`src/rtl/irq_ctl_pkg.sv`:
```
// rtl/irq_ctl_pkg.sv - shared constants and helpers for the irq_ctl block
//
// Purpose: register offsets of the 4-byte window, the "no request" vector
// value, and the helper that builds the VECTOR read value.
// Ports: none (package).

package irq_ctl_pkg;

  localparam logic [1:0] REG_PEND = 2'd0;
  localparam logic [1:0] REG_MASK = 2'd1;
  localparam logic [1:0] REG_EDGE = 2'd2;
  localparam logic [1:0] REG_VEC  = 2'd3;

  localparam logic [7:0] VEC_NONE = 8'h80;

  // Bit 7 flags "nothing requesting"; the encoder index sits in [2:0].
  function automatic logic [7:0] vec_value(input logic any, input logic [2:0] idx);
    return any ? {5'b0, idx} : VEC_NONE;
  endfunction

endpackage

```
`src/rtl/irq_ctl_if.sv`:
```
// rtl/irq_ctl_if.sv - CPU register bus between the 65C02 core and irq_ctl
//
// Purpose: groups the core-side address/data/strobe signals and the
// registered read-data return path.
// Signals: AD (address), DI (write data), WE (write enable), RDY (cycle
// enable), DO (registered read data), hit (DO valid this cycle).
// Modports: master = CPU side, slave = controller side.

interface irq_ctl_if;

  logic [15:0] AD;
  logic [7:0]  DI;
  logic        WE;
  logic        RDY;
  logic [7:0]  DO;
  logic        hit;

  modport master (
    output AD, DI, WE, RDY,
    input  DO, hit
  );

  modport slave (
    input  AD, DI, WE, RDY,
    output DO, hit
  );

endinterface

```
`src/rtl/irq_ctl_prio_enc8.sv`:
```
// rtl/irq_ctl_prio_enc8.sv - 8-to-3 lowest-index-first priority encoder
//
// Purpose: picks the lowest set bit of the request vector.
// Ports: i_req (8 request bits), o_idx (index of lowest set bit, 0 when
// none), o_any (at least one bit set).

module prio_enc8 (
  input  logic [7:0] i_req,
  output logic [2:0] o_idx,
  output logic       o_any
);

  // Scan from the top down so the last (lowest) hit overrides.
  always_comb begin
    o_idx = 3'd0;
    for (int i = 7; i >= 0; i--) begin
      if (i_req[i]) o_idx = 3'(i);
    end
    o_any = |i_req;
  end

endmodule

```
`src/rtl/irq_ctl.sv`:
```
// rtl/irq_ctl.sv - 8-source interrupt controller with NMI latch for a 65C02
//
// Purpose: latches and masks eight level/rising-edge interrupt sources,
// presents a priority vector register, drives IRQ, and holds NMI until the
// CPU fetches the NMI vector. Decodes a 4-byte register window at BASE.
// Ports:
//   clk      - CPU clock, rising edge
//   RST      - synchronous active-high reset
//   bus      - CPU register bus (irq_ctl_if.slave): AD, DI, WE, RDY in;
//              DO, hit out (registered, valid the cycle after AD)
//   src      - interrupt sources, active-high
//   nmi_src  - NMI source, rising-edge sensitive
//   IRQ      - registered active-high interrupt request to the core
//   NMI      - registered active-high NMI, held until acknowledged

module irq_ctl
  import irq_ctl_pkg::*;
#(
  parameter logic [15:0] BASE    = 16'hFE00,
  parameter logic [15:0] NMI_VEC = 16'hFFFA
) (
  input  logic       clk,
  input  logic       RST,
  irq_ctl_if.slave   bus,
  input  logic [7:0] src,
  input  logic       nmi_src,
  output logic       IRQ,
  output logic       NMI
);

  logic [7:0] r_src_q;
  logic [7:0] r_mask;
  logic [7:0] r_edge;
  logic [7:0] r_epend;
  logic       r_nmi_q;
  logic       r_nmi_qq;
  logic       r_nmi;
  logic       r_irq;
  logic [7:0] r_do;
  logic       r_hit;

  logic       w_acc;
  logic       w_wr;
  logic       w_rd;
  logic [1:0] w_off;
  logic [7:0] w_active;
  logic [7:0] w_req;
  logic [2:0] w_idx;
  logic       w_any;
  logic       w_ack;
  logic [7:0] w_clr;
  logic [7:0] w_set;
  logic [7:0] w_epend_nxt;
  logic       w_nmi_rise;
  logic       w_nmi_ack;
  logic [7:0] w_rdata;

  // RDY gates every side effect: a stalled cycle neither writes nor acks.
  assign w_acc = bus.RDY && (bus.AD[15:2] == BASE[15:2]);
  assign w_off = bus.AD[1:0];
  assign w_wr  = w_acc && bus.WE;
  assign w_rd  = w_acc && !bus.WE;

  assign w_active = (r_edge & r_epend) | (~r_edge & r_src_q);
  assign w_req    = w_active & r_mask;

  prio_enc8 u_prio (
    .i_req (w_req),
    .o_idx (w_idx),
    .o_any (w_any)
  );

  // Only edge latches are cleared by an ack; level sources ignore it
  // because active[] for them comes from src_q, not epend.
  assign w_ack = w_rd && (w_off == REG_VEC) && w_any;

  always_comb begin
    w_clr = 8'h00;
    if (w_wr && (w_off == REG_PEND)) w_clr = w_clr | bus.DI;
    if (w_wr && (w_off == REG_EDGE)) w_clr = w_clr | ~bus.DI;
    if (w_ack)                       w_clr = w_clr | (8'h01 << w_idx);
  end

  // A new edge in the same cycle as a clear wins, so no event is lost.
  assign w_set       = src & ~r_src_q & r_edge;
  assign w_epend_nxt = (r_epend & ~w_clr) | w_set;

  // Two-stage NMI sampling gives NMI the same two-cycle latency as IRQ.
  // Both stages reset to 1 so a source held high through reset is not
  // mistaken for an edge.
  assign w_nmi_rise = r_nmi_q && !r_nmi_qq;
  assign w_nmi_ack  = bus.RDY && !bus.WE && (bus.AD == NMI_VEC);

  // Read data reflects state before this cycle's side effects, so a
  // VECTOR read returns the index it is clearing.
  always_comb begin
    w_rdata = 8'h00;
    unique case (w_off)
      REG_PEND: w_rdata = w_active;
      REG_MASK: w_rdata = r_mask;
      REG_EDGE: w_rdata = r_edge;
      REG_VEC:  w_rdata = vec_value(w_any, w_idx);
    endcase
  end

  always_ff @(posedge clk) begin
    if (RST) begin
      r_src_q  <= 8'h00;
      r_mask   <= 8'h00;
      r_edge   <= 8'h00;
      r_epend  <= 8'h00;
      r_nmi_q  <= 1'b1;
      r_nmi_qq <= 1'b1;
      r_nmi    <= 1'b0;
      r_irq    <= 1'b0;
      r_do     <= 8'h00;
      r_hit    <= 1'b0;
    end else begin
      r_src_q  <= src;
      r_nmi_q  <= nmi_src;
      r_nmi_qq <= r_nmi_q;
      r_epend  <= w_epend_nxt;
      if (w_wr && (w_off == REG_MASK)) r_mask <= bus.DI;
      if (w_wr && (w_off == REG_EDGE)) r_edge <= bus.DI;
      r_irq <= w_any;
      if (w_nmi_rise)     r_nmi <= 1'b1;
      else if (w_nmi_ack) r_nmi <= 1'b0;
      r_hit <= w_rd;
      if (w_rd) r_do <= w_rdata;
    end
  end

  assign bus.DO  = r_do;
  assign bus.hit = r_hit;
  assign IRQ     = r_irq;
  assign NMI     = r_nmi;

endmodule

```
`src/flat_wrapper.sv`:
```
// flat-port wrapper written by rule: the top's interface ports become plain ports
module irq_ctl_flat import irq_ctl_pkg::*;
#(
  parameter logic [15:0] BASE    = 16'hFE00,
  parameter logic [15:0] NMI_VEC = 16'hFFFA
)
  (clk, RST, src, nmi_src, IRQ, NMI, bus_AD, bus_DI, bus_WE, bus_RDY, bus_DO, bus_hit);
  irq_ctl_if bus_i ();
  input  logic clk;
  input  logic RST;
  input  logic [7:0] src;
  input  logic nmi_src;
  output logic IRQ;
  output logic NMI;
  input wire logic [$bits(bus_i.AD)-1:0] bus_AD;
  input wire logic [$bits(bus_i.DI)-1:0] bus_DI;
  input wire logic [$bits(bus_i.WE)-1:0] bus_WE;
  input wire logic [$bits(bus_i.RDY)-1:0] bus_RDY;
  output wire logic [$bits(bus_i.DO)-1:0] bus_DO;
  output wire logic [$bits(bus_i.hit)-1:0] bus_hit;
  assign bus_i.AD = bus_AD;
  assign bus_i.DI = bus_DI;
  assign bus_i.WE = bus_WE;
  assign bus_i.RDY = bus_RDY;
  assign bus_DO = bus_i.DO;
  assign bus_hit = bus_i.hit;
  irq_ctl #(.BASE(BASE), .NMI_VEC(NMI_VEC)) u_core (.clk(clk), .RST(RST), .bus(bus_i), .src(src), .nmi_src(nmi_src), .IRQ(IRQ), .NMI(NMI));
endmodule
```
`config.mk`:
```
export PLATFORM = asap7
export DESIGN_NAME = irq_ctl_flat
export DESIGN_NICKNAME = d
export VERILOG_FILES = /design/src/rtl/irq_ctl_pkg.sv /design/src/rtl/irq_ctl_if.sv /design/src/rtl/irq_ctl_prio_enc8.sv /design/src/rtl/irq_ctl.sv /design/src/flat_wrapper.sv
export SDC_FILE = /design/constraint.sdc
export NUM_CORES = 1
export LEC_CHECK = 0
export BUFFER_PORTS_ARGS = -buffer_cell BUFx2_ASAP7_75t_R
export CORE_ASPECT_RATIO = 0.5
export CORE_UTILIZATION = 42
export CORNER = BC
export DETAILED_ROUTE_END_ITERATION = 8
export GPL_TIMING_DRIVEN = 0
export PLACE_DENSITY = 0.63
export SKIP_CTS_REPAIR_TIMING = 1
export SLEW_MARGIN = 20
export SYNTH_ARGS = -nofsm -noshare
export SYNTH_HDL_FRONTEND = slang
export SYNTH_SLANG_ARGS = --single-unit
```
`constraint.sdc`:
```
# times in ps, capacitances in fF
create_clock -name clk -period 220 [get_ports clk]
set_input_delay 22 -clock clk [delete_from_list [all_inputs] [get_ports clk]]
set_output_delay 22 -clock clk [all_outputs]
set_load 0.5 [all_outputs]
```
==> results of run 1 <==
-- worst register-to-register path, stage delays in order (launching register included) --
cell,delay [ps]
DFFHQNx1,52
NAND2x1,9
OA211x2,26
BUFx2,20
NOR3x1,16
NAND2x1,17
OR4x1,33
AOI21x1,10
-- state kept, by name (all words and copies together), names as in the netlist --
signal and count:
u_core.r_nmi_qq 1, u_core.NMI 1, u_core.r_epend 8, u_core.r_mask 8
u_core.r_edge 8, u_core.bus.DO 8, u_core.bus.hit 1, u_core.IRQ 1
u_core.r_nmi_q 1, u_core.r_src_q 8
-- path summary, 6_finish.rpt --
kind / from / end / slack [ps] / depth (start not counted)
hold / removal: RST / u_core.r_epend[2] / 1 / 3
setup / recovery: u_core.r_edge[1] / u_core.bus.DO[2] / 27 / 7
setup reg to reg: u_core.r_edge[1] / u_core.bus.DO[2] / 27 / 7
hold reg to reg: u_core.r_nmi_q / u_core.r_nmi_qq / 36 / 1
-- cells by family after synthesis --
family,after synthesis,share of synthesized area
flip-flops,45,0.3525
XOR/XNOR,7,0.03016
buffers and inverters,54,0.08186
AO/OA/AOI/OAI,96,0.2930
AND/OR/NAND/NOR,87,0.2425
-- where the power goes --
group / total, W / switching [W] / internal [W] / leakage [nW]
logic: 0.0000701 / 0.0000335 / 0.0000366 / 20.7
registers: 0.000313 / 0.00000358 / 0.000309 / 7.32
clock network: 0.000226 / 0.000105 / 0.000122 / 0.881
total: 0.000609 / 0.000142 / 0.000467 / 28.9
-- per-stage QoR --
step | TNS (ps) | utilization | hold WS, ps | cells | power [W]
floorplan | 0 | - | 24.62 | 289 | 0.0003640
global route | 0 | 0.5134 | 0.4004 | 407 | 0.0006201
CTS | 0 | 0.4990 | -11.30 | 390 | 0.0006035
finish | 0 | 0.5134 | 1.166 | 407 | 0.0006090
global placement | -93.71 | 0.4868 | 35.28 | 382 | 0.0003873
detailed placement | -109.1 | 0.4868 | 36.08 | 382 | 0.0003879
-- final cells by class --
cell class | instances | area (um2)
multi-input cells | 190 | 21.05
plain buffers | 11 | 1.152
flip-flops and latches | 45 | 13.12
well taps | 48 | 1.400
inverters | 43 | 1.895
clock buffers | 8 | 1.050
fillers | 465 | 41.89
repair buffers | 62 | 4.520
-- routing by layer --
metal	GRT usage	vias to the layer above	part of all wire
M5	0.02593	0	0.031
M7	0	-	0
M3	0.1395	175	0.43
M6	0	0	0
M4	0.03246	25	0.11
M2	0.2019	1533	0.43
M1	-	1157	-
-- cell usage after synthesis (2+ instances only) --
cell      number  area (um2)
INVx1         42       1.837
AOI21x1        5      0.5832
OA21x2        19       1.939
AO32x1         4      0.4666
BUFx2          7      0.5103
OR4x1          3      0.3062
AND3x1        13       1.137
OAI21x1        3      0.3499
AO21x1        28       2.449
NOR3x1         6      0.9623
BUFx6f         2      0.2916
OR2x2          3      0.2624
AND5x2         2      0.5832
OA211x2       23       2.683
XOR2x2         7       1.123
DFFHQNx1      45       13.12
OR3x1         13       1.137
NOR2x1         4      0.3499
NAND2x1       18       1.575
AND2x2        14       1.225
AOI211x1       8       1.400
AND5x1         5      0.5832
NAND3x1        4      0.6415
==> flow_summary_export.csv, run 1 <==
group,metric,value,unit
outcome,status,"finished clean",
die,die-area,132.6,um2
die,rows,24,
synth,synthArstFlopShare,0,
routing,drcViolationCount,0,
routing,wirelength,861,um
die,core_area,86.08,um2
worst_setup_path,worst-path-buf-inv,1,
cts,cts_root_buf,"BUFx4",
synth,syn_area_per_cell,0.1288,um2
cells_and_area,layout-area-overhead-vs-synth,18.72,%
worst_setup_path,crit_family,"simple AND/OR/NAND/NOR gates",
cells_and_area,stdcell_area,44.19,um2
placed_design,place_area,41.90,um2
timing,hold_viol,0,
worst_setup_path,worst_setup_path_end_kind,"flip-flop",
routing,route.m3.wl,369,um
cells_and_area,drive_above_1_share,0.4290,
placed_design,hpwlAfterDp,628.4,um
synth,synth_seq_cells,45,
cts,htree_levels,2,
routing,avgViaCountPerCell,7.101,
die,die_h,8.657,um
timing,worst_pin_slew,73.43,ps
worst_setup_path,crit_fanout,5,
cells_and_area,layout_commonest_cell,"BUFx2",
synth,yosysUniqueCellTypes,34,
routing,dr.pass1.iters,3,
timing,period_share,0.8782,
die,ios,48,
placed_design,dp_slack,-15.34,ps
cts,insertion_delay,43,ps
routing,m2Wirelength,367,um
synth,seq_area_frac_synth,0.3525,
synth,syn_inst,289,
global_routing,grt_usage,0.08142,
synth,synth_area,37.22,um2
cells_and_area,final_cell_mix,"70 x BUFx2, 45 x DFFHQNx1, 42 x INVx1",
cells_and_area,antennaDiodeCount,0,
global_routing,grt_pass1_vias,2758,
cts,cts_sinks,45,
timing,maxSlewViolCount,0,
timing,fin_crit,193.2,ps
worst_setup_path,worstPathCellList,"NAND2x1 > OA211x2 > BUFx2 > NOR3x1 > NAND2x1 > OR4x1 > AOI21x1",
worst_setup_path,cp_data_arrival_time,226,ps
timing,slew_headroom,0.7705,
cts,clk_pin_slew,20,ps
cts,clockBufferDepth,2,
power,powerDensity,13780,nW/um2
global_routing,grt_first_pass_wirelength,1328,um
timing,setup_viol,0,
timing,clock_skew,2.717,ps
routing,vias,2890,
die,fp.dieW,15.31,um
worst_setup_path,max_stage_delay,52,ps
power,ir_drop,3.983,mV
routing,wire_per_inst,2.115,um
synth,yosys_warnings,1,
routing,drtIter0Drc,45,
cts,cts_tree,"done",
placed_design,gp_congestion,0.5477,
worst_setup_path,critical_path_required,253,ps
timing,clock.fmax,5176,MHz
placed_design,place.port_buffers,45,
synth,synthFlopType,"DFFHQNx1",
synth,synthesis.nets,326,
timing,rsz0062_at_grt,"false",
run,drv_cap,0,
routing,dr_wl_m4,97,um
worst_setup_path,critPathLaunchType,"flip-flop",
worst_setup_path,cpMaxStageDelayCell,"DFFHQNx1",
die,start_util,0.4324,
hold_path,holdCritPathClass,"in2reg",
routing,ant_nets,0,
worst_setup_path,cp_common_cell,"NAND2x1",
worst_setup_path,worstSetupPathType,"reg2reg",
global_routing,grt_max_degree,14,
power,leakage,28.91,nW
cells_and_area,final_nets,395,
timing,setup_ws,26.79,ps
cts,numCtsBuffers,5,
global_routing,grt-ovfl-total,0,
(Power assumes the default switching activity.)
==> run 2, diff against run 1 <==
==> constraint.sdc (replaced) <==
# times in ps, capacitances in fF
create_clock -name clk -period 220 [get_ports clk]
set_input_delay 44 -clock clk [delete_from_list [all_inputs] [get_ports clk]]
set_output_delay 44 -clock clk [all_outputs]
set_load 0.5 [all_outputs]
==> run 2 against run 1 <==
  * Global-route usage stayed put
  * First-iteration DRC count is 27% higher
  * Worst hold slack better by 10 ps
==> flow_summary_export.csv, run 2 (synthesized netlist as in run 1, its figures left out) <==
group,metric,value,unit
outcome,status,"finished clean",
cells_and_area,final_cell_mix,"53 x BUFx2, 45 x DFFHQNx1, 42 x INVx1",
cells_and_area,layout-area-overhead-vs-synth,15.39,%
timing,worst_pin_slew,74.16,ps
cells_and_area,antennaDiodeCount,0,
cts,htree_levels,2,
worst_setup_path,crit_fanout,10,
die,core_area,86.08,um2
placed_design,gp_congestion,0.5477,
cts,numCtsBuffers,5,
timing,rsz0062_at_grt,"false",
power,ir_drop,3.972,mV
hold_path,min_from,"src[6]",
routing,drcViolationCount,0,
timing,maxSlewViolCount,0,
cts,insertion_delay,43,ps
power,switching_share,0.2338,
die,die_h,8.657,um
worst_setup_path,worstSetupPathType,"in2reg",
timing,setup_ws,10.47,ps
placed_design,place.port_buffers,45,
cells_and_area,drive_above_1_share,0.4006,
routing,wire_per_inst,2.200,um
placed_design,dp.cells,382,
cts,cts_sinks,45,
routing,vias,2843,
power,p_switching,0.0001410,W
global_routing,grt_max_degree,14,
worst_setup_path,critPathLaunch,"bus_AD[1]",
global_routing,grt_usage,0.08142,
hold_path,holdCritPathClass,"in2reg",
timing,period_share,0.9524,
global_routing,grt_pass1_vias,2758,
die,die-area,132.6,um2
timing,slew_headroom,0.7683,
cts,clk_pin_slew,19,ps
die,rows,24,
worst_setup_path,cp_data_arrival_time,245,ps
worst_setup_path,critPathLaunchType,"input pin",
timing,whs,11.35,ps
die,fp.dieW,15.31,um
routing,wirelength,858,um
power,leakage,28.17,nW
timing,fin_crit,209.5,ps
cells_and_area,layout.cells.non_filler,390,
cts,cts_root_buf,"BUFx4",
power,p_comb_frac,0.106,
worst_setup_path,reg2reg_from,"u_core.r_edge[1]",
routing,avgViaCountPerCell,7.290,
global_routing,grt_first_pass_wirelength,1328,um
routing,ant_nets,0,
power,p_int,0.0004621,W
power,seqPwrFrac,0.518,
cts,clockBufferDepth,2,
cells_and_area,post-route-util,0.4990,
timing,hold_viol,0,
placed_design,dp_slack,-37.34,ps
cells_and_area,layout_commonest_cell,"BUFx2",
timing,clock_skew,2.916,ps
power,pwr-share-clk,0.376,
cts,cts_tree,"done",
timing,setup_viol,0,
power,powerDensity,14040,nW/um2
routing,drtIter0Drc,57,
die,start_util,0.4324,
die,ios,48,
placed_design,hpwlAfterDp,628.4,um
routing,dr.pass1.iters,3,
global_routing,grt-ovfl-total,0,
timing,clock.fmax,4773,MHz
worst_setup_path,worst_setup_path_end_kind,"flip-flop",
worst_setup_path,critical_path_required,255,ps
cells_and_area,final_nets,378,
run,drv_cap,0,
run 2: stage by stage:
step	setup TNS, ps	area [um2]	power, W
global route	0	42.95	0.0006130
finish	0	42.95	0.0006031
detailed placement	-432.2	41.90	0.0003879
CTS	0	42.95	0.0006035
global placement	-380.8	41.90	0.0003873
floorplan	0	37.22	0.0003640
run 2: worst paths after layout:
check                                          to  slack (ps)  depth (start not counted)
worst max-delay path             u_core.r_mask[5]          10                          6
worst min-delay path            u_core.r_src_q[6]          11                          2
worst max register to register  u_core.r_epend[6]          27                          7
worst min register to register    u_core.r_nmi_qq          36                          1
run 2: per-layer routing:
layer,wire length [um],share of wire,track usage
M2,364,0.42,0.2019
M3,360,0.42,0.1395
M4,102,0.12,0.03246
M5,30,0.035,0.02593
M6,0,0,0
M7,0,0,0
run 2: power groups by stage:
stage | registers (W) | clock network (W) | logic (W)
after floorplan | 0.000324 | 0 | 0.0000398
after global placement | 0.000324 | 0 | 0.0000629
after detailed placement | 0.000325 | 0 | 0.0000634
after CTS | 0.000313 | 0.000227 | 0.0000635
after global routing | 0.000313 | 0.000234 | 0.0000662
final | 0.000312 | 0.000227 | 0.0000636
run 2: layout make-up:
cell class | instances | area [um2]
fillers | 462 | 43.13
multi-input cells | 190 | 21.05
flip-flops and latches | 45 | 13.12
repair buffers | 45 | 3.281
inverters | 43 | 1.895
well taps | 48 | 1.400
plain buffers | 11 | 1.152
clock buffers | 8 | 1.050
run 2: worst max-delay path, stage by stage:
cell and delay (ps):
BUFx2 23, INVx2 23, NAND2x1 38, INVx1 38
NAND2x1 44, OA211x2 30
